File: src/rtl/anabellek_hakemi.sv
// anabellek_hakemi: round-robin arbiter giving the instruction and data caches turns on the single main-memory port.
module anabellek_hakemi #(
    parameter int ADRES_BIT = 32,
    parameter int BLOK_BIT  = 128
) (
    input  logic                 clk_i,
    input  logic                 rst_i,
    input  logic [ADRES_BIT-1:0] buyruk_okuma_istek_adres_i,
    input  logic                 buyruk_okuma_istek_gecerli_i,
    output logic [BLOK_BIT-1:0]  buyruk_okuma_veri_blok_o,
    output logic                 buyruk_okuma_istek_hazir_o,
    input  logic [ADRES_BIT-1:0] veri_istek_adres_i,
    input  logic                 veri_istek_gecerli_i,
    input  logic                 veri_istek_yaz_i,
    input  logic [BLOK_BIT-1:0]  veri_yazma_veri_blok_i,
    output logic [BLOK_BIT-1:0]  veri_okuma_veri_blok_o,
    output logic                 veri_istek_hazir_o,
    output logic [ADRES_BIT-1:0] anabellek_istek_adres_o,
    output logic                 anabellek_istek_gecerli_o,
    output logic                 anabellek_istek_yaz_o,
    output logic [BLOK_BIT-1:0]  anabellek_yazma_veri_blok_o,
    input  logic [BLOK_BIT-1:0]  anabellek_okuma_veri_blok_i,
    input  logic                 anabellek_istek_hazir_i
);
    typedef enum logic [1:0] {BOSTA, BUYRUK_SERVIS, VERI_SERVIS} durum_t;
    durum_t durum, durum_n;
    logic son_hizmet, son_hizmet_n, yaz_r, yaz_n;
    logic [ADRES_BIT-1:0] adres_r, adres_n;
    logic [BLOK_BIT-1:0] yazma_blok_r, yazma_blok_n;
    logic buyruk_sec, veri_sec, buyruk_bitti, veri_bitti;
    // son_hizmet names the last owner; on a tie the other side wins
    assign buyruk_sec = buyruk_okuma_istek_gecerli_i && (!veri_istek_gecerli_i || son_hizmet);
    assign veri_sec = veri_istek_gecerli_i && (!buyruk_okuma_istek_gecerli_i || !son_hizmet);
    assign buyruk_bitti = durum == BUYRUK_SERVIS && anabellek_istek_hazir_i;
    assign veri_bitti = durum == VERI_SERVIS && anabellek_istek_hazir_i;
    always_ff @(posedge clk_i) begin
        if (rst_i) begin
            durum <= BOSTA;
            son_hizmet <= 1'b1;
            adres_r <= '0;
            yaz_r <= 1'b0;
            yazma_blok_r <= '0;
        end else begin
            durum <= durum_n;
            son_hizmet <= son_hizmet_n;
            adres_r <= adres_n;
            yaz_r <= yaz_n;
            yazma_blok_r <= yazma_blok_n;
        end
    end
    always_comb begin
        durum_n = durum;
        son_hizmet_n = son_hizmet;
        adres_n = adres_r;
        yaz_n = yaz_r;
        yazma_blok_n = yazma_blok_r;
        if (durum == BOSTA) begin
            if (buyruk_sec) begin
                durum_n = BUYRUK_SERVIS;
                adres_n = buyruk_okuma_istek_adres_i;
                yaz_n = 1'b0;
            end else if (veri_sec) begin
                durum_n = VERI_SERVIS;
                adres_n = veri_istek_adres_i;
                yaz_n = veri_istek_yaz_i;
                yazma_blok_n = veri_yazma_veri_blok_i;
            end
        end else if (anabellek_istek_hazir_i) begin
            durum_n = BOSTA;
            son_hizmet_n = durum == VERI_SERVIS;
        end
    end
    assign anabellek_istek_gecerli_o = durum != BOSTA;
    assign anabellek_istek_adres_o = adres_r;
    assign anabellek_istek_yaz_o = anabellek_istek_gecerli_o && yaz_r;
    assign anabellek_yazma_veri_blok_o = yazma_blok_r;
    assign buyruk_okuma_istek_hazir_o = buyruk_bitti;
    assign veri_istek_hazir_o = veri_bitti;
    assign buyruk_okuma_veri_blok_o = buyruk_bitti ? anabellek_okuma_veri_blok_i : '0;
    // a write-back returns no data
    assign veri_okuma_veri_blok_o = (veri_bitti && !yaz_r) ? anabellek_okuma_veri_blok_i : '0;
endmodule

File: config.mk
export PLATFORM = asap7
export DESIGN_NAME = anabellek_hakemi
export DESIGN_NICKNAME = d
export VERILOG_FILES = /design/src/rtl/anabellek_hakemi.sv
export SDC_FILE = /design/constraint.sdc
export NUM_CORES = 1
export LEC_CHECK = 0
export ABC_AREA = 1
export BUFFER_PORTS_ARGS = -buffer_cell BUFx2_ASAP7_75t_R
export CAP_MARGIN = 15
export CORE_AREA = 2 2 23.6 23.8
export CORNER = TC
export CTS_BUF_LIST = BUFx4_ASAP7_75t_R
export DETAILED_ROUTE_END_ITERATION = 7
export DIE_AREA = 0 0 25.6 25.8
export PLACE_DENSITY = 0.62
export SLEW_MARGIN = 0
export SYNTH_ARGS = -nofsm -noshare
export SYNTH_HDL_FRONTEND = slang
export SYNTH_SLANG_ARGS = --single-unit
File: constraint.sdc
# times in ps, capacitances in fF
create_clock -name clk_i -period 250 [get_ports clk_i]
set_clock_uncertainty 15 [all_clocks]
set_input_delay 25 -clock clk_i [delete_from_list [all_inputs] [get_ports clk_i]]
set_output_delay 25 -clock clk_i [all_outputs]
set_load 1 [all_outputs]
Word-level counts from Yosys, hierarchy flattened
Index checks and enable logic that the tools add are counted.
Widths: inputs -> output; s select.
- bitwise gates (word level): 2
- eq/ne operators: 3
- muxes and demuxes: 10
- reduce and logical (&&, ||, !) cells: 20
- operators with widths (operator ; number):
    $mux 128 ; 2
    $mux 32 ; 2
    $mux 2 ; 4
    $logic_and 1x1->1 ; 6
    $reduce_and 2->1 ; 3
    $reduce_bool 2->1 ; 3
    $logic_not 1->1 ; 4
    $ne 3x3->1 const B ; 1
    $reduce_and 3->1 ; 1
    $eq 2x1->1 const B ; 1
    $eq 2x2->1 const B ; 1
    $logic_not 2->1 ; 1
    $logic_or 1x1->1 ; 2
    $mux 1 ; 2
    $not 1->1 ; 2
- input bits: 326
- register bits: 164

Depth between registers and ports, before layout
Gate-level depths: netlist (run 1).
- word-level depth: 6
- gate-level depth with buffers: 8
- gate-level depth less buffers: 5

Worst setup path after synthesis (run 1)
OpenSTA, ideal clock, no wires.
- path kind: register to register
- from: reg son_hizmet
- to: reg yazma_blok_r[100], in the netlist anabellek_yazma_veri_blok_o[100]
- buffers on the path: 3
- period minus slack after synthesis: 263.9 ps
- stages on the path, launching flop included: 9
- setup time: 20.4 ps
- setup slack: -13.9 ps
- arrival: 228.5 ps
- data required time: 214.6 ps
- cell sequence: DFFHQNx1 -> BUFx3 -> NAND2x1 -> NAND2x1 -> NAND2x2 -> BUFx3 -> BUFx3 -> OAI21x1 -> NOR2x1
- cells in the longest elaborated chain, start to end: 4
- RTL lines (item ; RTL line ; text):
    from (decl) ; 27 ; logic son_hizmet, son_hizmet_n, yaz_r, yaz_n;
    from (signal assigned) ; 45 ; son_hizmet <= son_hizmet_n;
    $logic_not 1->1 or $logic_or 1x1->1 (tied branches) ; 33, 32 ;
    $logic_or 1x1->1 or $logic_and 1x1->1 (tied branches) ; 33, 32 ;
    $logic_and 1x1->1 or $not 1->1 (tied branches) ; n/a ;
    $reduce_and 3->1 (no source line) (*) ; n/a ;
    to (signal assigned) ; 48 ; yazma_blok_r <= yazma_blok_n;
    to (decl) ; 29 ; logic [BLOK_BIT-1:0] yazma_blok_r, yazma_blok_n;
Mark *: on every way between the ends. The rest lies on a longest branch, timed or not.
A chain may end at the register's enable or synchronous reset.

Worst setup path after layout (run 1)
- from: reg durum[0]
- to: out buyruk_okuma_veri_blok_o[92]
- cells in the longest elaborated chain, start to end: 3
- RTL lines (item ; RTL line ; text):
    from (decl) ; 26 ; durum_t durum, durum_n;
    from (signal assigned) ; 44 ; durum <= durum_n;
    $eq 2x1->1 ; 34 ; assign buyruk_bitti = durum == BUYRUK_SERVIS && anabellek_istek_hazir_i;
    $logic_and 1x1->1 ; 34 ;
    $mux 128 ; 79 ; assign buyruk_okuma_veri_blok_o = buyruk_bitti ? anabellek_okuma_veri_blok_i : '0;
    to (decl) ; 10 ; output logic [BLOK_BIT-1:0] buyruk_okuma_veri_blok_o,
No other way between the ends.

==> results of run 1 <==
area by class of cell:
type                    instances  share of cell area [%]
flip-flops and latches        164                    16.9
inverters                     231                    3.61
repair buffers               1564                    46.3
clock buffers                  18                   0.649
multi-input cells             820                    30.0
well taps                     160                    1.65
clock inverters                14                   0.819
final timing paths:
path | start | to | slack [ps]
min reg2reg | anabellek_yazma_veri_blok_o[53] | anabellek_yazma_veri_blok_o[53] | 53
max | durum[0] | buyruk_okuma_veri_blok_o[92] | -89
min | buyruk_okuma_istek_adres_i[31] | anabellek_istek_adres_o[31] | 3
max reg2reg | durum[1] | anabellek_yazma_veri_blok_o[117] | -65
logic make-up (layout without fill, tap and decap cells):
family,count (synthesis),after routing
and+or+nand+nor,559,559
AOI/OAI and AO/OA,261,261
DFF,164,164
buffers and inverters,343,1827
critical path, cell delays in order, from the launching register on:
cell and delay (ps):
DFFHQNx1_ASAP7_75t_R 65, INVx1_ASAP7_75t_R 21, AND3x4_ASAP7_75t_R 35, BUFx12f_ASAP7_75t_R 25
BUFx6f_ASAP7_75t_R 25, AND2x2_ASAP7_75t_R 20, BUFx2_ASAP7_75t_R 18
sequential cells by signal, summed over array words and instances (netlist names):
name                         flops
anabellek_yazma_veri_blok_o    128
anabellek_istek_adres_o         32
durum                            2
son_hizmet                       1
yaz_r                            1
repair_timing:
action | 4_1_cts | 5_1_grt
resized for setup | 204 | 198
setup buffers | 7 | 10
endpoints found under the setup margin | 388 | 423
pin swaps | 1 | 22
hold buffers | 448 | 257
endpoints found under the hold margin | 164 | 140
cloned | 18 | 29
metrics by stage:
step / cell area [µm²] / setup TNS, ps
global route: 283 / -31973
floorplan: 149 / -728
CTS: 253 / -25403
finish: 283 / -26968
global placement: 205 / -3886
detailed placement: 205 / -4070
per-layer routing:
metal	routed length, µm	GRT usage (%)	up-vias	share of wire, %
M1	-	-	7016	-
M2	2470	23.3	9598	30
M3	3910	24.1	1805	47
M4	1250	8.17	567	15
M5	664	6.46	16	8.0
M6	11	0.129	8	0.13
M7	6	0	-	0.072
power by group through the flow:
stage | logic (mW) | registers (mW) | clock network [mW]
CTS | 1.02 | 0.932 | 0.504
global placement | 0.839 | 0.965 | 0
detailed placement | 0.843 | 0.966 | 0
global route | 1.25 | 0.940 | 0.529
floorplan | 0.546 | 0.959 | 0
finish | 1.21 | 0.936 | 0.506
Yosys cell counts:
cell type / number
AND3x1_ASAP7_75t_R: 130
AO21x1_ASAP7_75t_R: 1
AOI21x1_ASAP7_75t_R: 67
BUFx2_ASAP7_75t_R: 74
OR2x2_ASAP7_75t_R: 1
AOI211x1_ASAP7_75t_R: 32
BUFx5_ASAP7_75t_R: 7
BUFx3_ASAP7_75t_R: 27
NAND2x1_ASAP7_75t_R: 35
AND2x2_ASAP7_75t_R: 258
OAI21x1_ASAP7_75t_R: 161
NOR2x2_ASAP7_75t_R: 1
OR3x1_ASAP7_75t_R: 2
NOR2x1_ASAP7_75t_R: 130
BUFx6f_ASAP7_75t_R: 3
DFFHQNx1_ASAP7_75t_R: 164
BUFx4_ASAP7_75t_R: 1
INVx1_ASAP7_75t_R: 231
NAND2x2_ASAP7_75t_R: 2
==> flow_metrics.env, run 1 <==
export IMPL_synth_compound_gate_area_share_pct=21.8
export IMPL_share_of_layout_cells_above_drive_strength_1_pct=66.7
export IMPL_dieWidth_um=25.6
export IMPL_cts_tree="done"
export IMPL_most_frequent_standard_cell_in_the_layout_excluding_fill_and_tap_cells="BUFx2_ASAP7_75t_R"
export IMPL_power_leakage_nw=303
export IMPL_post_route_period_util_pct=136
export IMPL_synth_top_cells_by_area="DFFHQNx1_ASAP7_75t_R, AND2x2_ASAP7_75t_R, OAI21x1_ASAP7_75t_R, AND3x1_ASAP7_75t_R, NOR2x1_ASAP7_75t_R"
export IMPL_root_buffer="BUFx4_ASAP7_75t_R"
export IMPL_finalWorstSetupSlack_ps=-89.1
export IMPL_number_of_pins_exceeding_their_max_slew_limit_in_the_final_report=0
export IMPL_first_iter_violations=267
export IMPL_postLayoutCoreUtil_pct=60.8
export IMPL_first_global_vias=16000
export IMPL_first_pass_iters=5
export IMPL_synth_area_leader_cell="DFFHQNx1_ASAP7_75t_R"
export IMPL_groute_usage_overall_pct=12.6
export IMPL_worstPathMaxFanout=9
export IMPL_unrepaired_setup_endpoints_after_global_routing="yes"
export IMPL_hold_path_class="in -> reg"
export IMPL_finalHoldViolCount=0
export IMPL_grt_ovfl_total=0
export IMPL_fin_hold_ws_ps=3.22
export IMPL_cts_htree_levels=4
export IMPL_routed_via_density=6.40
export IMPL_cts_num_sinks=164
export IMPL_hold_path_cell_count=7
export IMPL_syn_area_per_cell_um2=0.112
export IMPL_power_per_cell_area_nw_per_um2=9360
export IMPL_place_detailed_hpwl_mm=5.64
export IMPL_power_report_internal_total_mw=1.72
export IMPL_main_combinational_cell_family_by_area_after_synthesis="simple AND/OR/NAND/NOR gates"
export IMPL_seq_power_share_pct=35.3
export IMPL_total_switching_power_mw=0.932
export IMPL_synthAdderAreaFrac_pct=0
export IMPL_area_delta_synth_final_pct=90.8
export IMPL_setup_viol=423
export IMPL_drt_wirelength_per_cell_um=2.80
export IMPL_mostFrequentLayoutCells="BUFx2_ASAP7_75t_R, INVx1_ASAP7_75t_R, AND2x2_ASAP7_75t_R"
export IMPL_final_wirelength_mm=8.31
export IMPL_start_util_pct=31.9
export IMPL_count_of_pins_on_the_block_boundary=746
export IMPL_synth_cell_type_count=19
export IMPL_outcome="complete, but fails checks"
export IMPL_stdcell_count=2971
export IMPL_vias=19000
export IMPL_die_area_um2=660
export IMPL_sequential_cell_area_fraction_in_the_yosys_report_pct=32.2
export IMPL_clk_transition_reported_paths_ps=31
export IMPL_place_inst=2172
export IMPL_core_um2=465
export IMPL_ir_drop_uv=6080
export IMPL_worst_pin_slew_ps=140
export IMPL_timing_slew_headroom_pct=56.2
export IMPL_nNetsFinal=3124
export IMPL_grt_first_pass_wirelength_mm=10.1
export IMPL_number_of_maximum_capacitance_violations=0
export IMPL_power_mw=2.65
export IMPL_fmax_mhz=2950
export IMPL_post_route_drc_count=0
export IMPL_ys_warn_count=1
export IMPL_worst_r2r_path_depth=9
export IMPL_maximum_number_of_pins_on_one_net_before_global_route_repair=55
export IMPL_n_fill_cell=1954
export IMPL_post_synth_and_or_nand_nor_area_fraction_pct=33.1
export IMPL_multiInputGateArea_um2=85.0
export IMPL_cp_data_arrival_time_ps=299
export IMPL_pre_cts_ws_ps=-23.1
export IMPL_register_area_um2=47.9
export IMPL_power_share_switching_pct=35.2
export IMPL_rows=80
export IMPL_share_comb_of_total_power_pct=45.6
export IMPL_port_buffer_count=745
export IMPL_setup_worst_path_class="reg -> out"
export IMPL_synth_ff_latch_count=164
export IMPL_end_kind="output port"
export IMPL_worstSkewPairLatency_ps=82
export IMPL_cts_inserted_buffers=17
export IMPL_postSynthNetCount=1653
export IMPL_cts_path_max_buffers=2
export IMPL_synth_top_area_share_pct=32.2
export IMPL_clock_power_share_pct=19.1
export IMPL_detail_route_antenna_nets=0
export IMPL_postSynthCellCount=1327
export IMPL_die_height_um=25.8
export IMPL_synth_xor_area_share_pct=0
export IMPL_layout_min_cycle_time_ps=339
export IMPL_synth_area_um2=148
export IMPL_gp_congestion=0.621
export IMPL_violations_in_the_final_reports="negative setup slack"
export IMPL_num_antenna_cells=0
export IMPL_required_time_of_the_critical_path_ps=210
export IMPL_start_kind="flop"
Note: power is estimated with default switching activity, not from simulation.
==> inputs of run 2 (changes only) <==
--- a/config.mk
+++ b/config.mk
@@ -10,10 +10,10 @@
 export CAP_MARGIN = 15
 export CORE_AREA = 2 2 23.6 23.8
 export CORNER = TC
-export CTS_BUF_LIST = BUFx4_ASAP7_75t_R
 export DETAILED_ROUTE_END_ITERATION = 7
 export DIE_AREA = 0 0 25.6 25.8
 export PLACE_DENSITY = 0.62
+export SETUP_SLACK_MARGIN = 30.0
 export SLEW_MARGIN = 0
 export SYNTH_ARGS = -nofsm -noshare
 export SYNTH_HDL_FRONTEND = slang
==> flow_metrics.env, run 2 (synthesized netlist as in run 1, its figures left out) <==
export IMPL_finalHoldViolCount=6
export IMPL_port_buffer_count=745
export IMPL_power_leakage_nw=304
export IMPL_cts_htree_levels=4
export IMPL_end_kind="output port"
export IMPL_area_delta_synth_final_pct=89.1
export IMPL_nNetsFinal=3014
export IMPL_number_of_maximum_capacitance_violations=0
export IMPL_num_antenna_cells=0
export IMPL_clk_transition_reported_paths_ps=16
export IMPL_route_top_layer_used="M7"
export IMPL_drt_wirelength_per_cell_um=2.96
export IMPL_post_route_drc_count=0
export IMPL_outcome="complete, but fails checks"
export IMPL_detailroute_wirelength_m3_mm=3.78
export IMPL_first_iter_violations=409
export IMPL_setup_worst_path_class="reg -> out"
export IMPL_finalWorstSetupSlack_ps=-85.7
export IMPL_postLayoutCoreUtil_pct=60.3
export IMPL_vias=18500
export IMPL_worstPathMaxFanout=35
export IMPL_setup_viol=421
export IMPL_dieWidth_um=25.6
export IMPL_start_util_pct=31.9
export IMPL_first_global_vias=16200
export IMPL_start_kind="flop"
export IMPL_count_of_pins_on_the_block_boundary=746
export IMPL_final_wirelength_mm=8.47
export IMPL_pre_cts_ws_ps=-15.7
export IMPL_gp_congestion=0.719
export IMPL_detail_route_antenna_nets=0
export IMPL_die_area_um2=660
export IMPL_wirelength_m2_mm=2.37
export IMPL_unrepaired_setup_endpoints_after_global_routing="yes"
export IMPL_number_of_pins_exceeding_their_max_slew_limit_in_the_final_report=0
export IMPL_required_time_of_the_critical_path_ps=210
export IMPL_grt_ovfl_total=0
export IMPL_core_um2=465
export IMPL_cts_num_sinks=164
export IMPL_maximum_number_of_pins_on_one_net_before_global_route_repair=60
export IMPL_mostFrequentLayoutCells="BUFx2_ASAP7_75t_R, INVx1_ASAP7_75t_R, DFFHQNx1_ASAP7_75t_R"
export IMPL_largest_register_ff_count=128
export IMPL_groute_usage_overall_pct=13.7
export IMPL_power_mw=3.01
export IMPL_worstSkewPairLatency_ps=77
export IMPL_die_height_um=25.8
export IMPL_root_buffer="BUFx8_ASAP7_75t_R"
export IMPL_layout_min_cycle_time_ps=336
export IMPL_share_of_layout_cells_above_drive_strength_1_pct=65.2
export IMPL_violations_in_the_final_reports="negative hold slack, negative setup slack"
export IMPL_post_route_period_util_pct=134
export IMPL_first_pass_iters=4
export IMPL_ir_drop_uv=7890
export IMPL_fmax_mhz=2980
export IMPL_timing_reg2reg_setup_slack_ps=-34
export IMPL_timing_slew_headroom_pct=46.7
export IMPL_cts_inserted_buffers=17
export IMPL_fin_hold_ws_ps=-1.73
export IMPL_cts_tree="done"
export IMPL_hold_path_class="in -> reg"
export IMPL_cp_data_arrival_time_ps=296
export IMPL_power_per_cell_area_nw_per_um2=10700
export IMPL_place_detailed_hpwl_mm=6.21
export IMPL_most_frequent_standard_cell_in_the_layout_excluding_fill_and_tap_cells="BUFx2_ASAP7_75t_R"
export IMPL_rows=80
export IMPL_cts_path_max_buffers=2
export IMPL_m4RoutedLength_mm=1.47
export IMPL_routed_via_density=6.45
export IMPL_worst_pin_slew_ps=171
export IMPL_grt_first_pass_wirelength_mm=10.7
[run 2: changes by cell type in the layout (fill, tap and decap cells not counted), moves of 5 or more]
cell	previous run	this run
AND3x4_ASAP7_75t_R	13	8
AND2x2_ASAP7_75t_R	222	140
BUFx16f_ASAP7_75t_R	7	20
BUFx2_ASAP7_75t_R	1275	1251
AND2x4_ASAP7_75t_R	36	118
BUFx6f_ASAP7_75t_R	63	104
BUFx3_ASAP7_75t_R	162	71
AND3x1_ASAP7_75t_R	117	122
BUFx4_ASAP7_75t_R	29	0
BUFx12f_ASAP7_75t_R	37	19
[run 2: layout make-up]
type	count	area (µm²)
flip-flops and latches	164	47.9
clock inverters	14	2.45
well taps	160	4.67
fillers	2061	185
inverters	231	10.2
repair buffers	1454	121
clock buffers	18	5.51
multi-input cells	820	89.2
[run 2: metrics by stage]
step | area (µm²) | instances | setup TNS, ps
floorplan | 159 | 1327 | -726
global placement | 214 | 2182 | -2190
detailed placement | 214 | 2182 | -2674
CTS | 262 | 2673 | -22299
global route | 281 | 2861 | -26929
finish | 281 | 2861 | -22461
[run 2: final timing paths]
path,from,to,depth (start not counted)
max,durum[0],veri_okuma_veri_blok_o[7],4
min,veri_yazma_veri_blok_i[58],anabellek_yazma_veri_blok_o[58],6
max reg2reg,durum[1],anabellek_yazma_veri_blok_o[16],9
min reg2reg,anabellek_yazma_veri_blok_o[46],anabellek_yazma_veri_blok_o[46],2
[run 2: power by group]
part	switching (mW)	total [mW]	internal [mW]
logic	0.539	1.14	0.606
registers	0.0435	0.946	0.903
clock network	0.407	0.915	0.508
total	0.989	3.01	2.02
[run 2: critical path: stages, from the launching register on]
cell	delay, ps
DFFHQNx1_ASAP7_75t_R	64
AND3x4_ASAP7_75t_R	47
BUFx16f_ASAP7_75t_R	30
AND3x1_ASAP7_75t_R	36
BUFx2_ASAP7_75t_R	21
[run 2: layer usage]
| layer | track usage, % | up-vias |
|---|---|---|
| M1 | - | 6796 |
| M2 | 23.8 | 9337 |
| M3 | 25.1 | 1755 |
| M4 | 10.6 | 559 |
| M5 | 8.03 | 12 |
| M6 | 0.785 | 2 |
| M7 | 0 | - |
[run 2: timing repair]
item,4_1_cts,5_1_grt
pin swaps,17,33
endpoints found under the hold margin,164,120
setup endpoints to repair,424,488
resized for setup,139,143
cloned,7,4
setup buffers,6,0
hold buffers,446,184
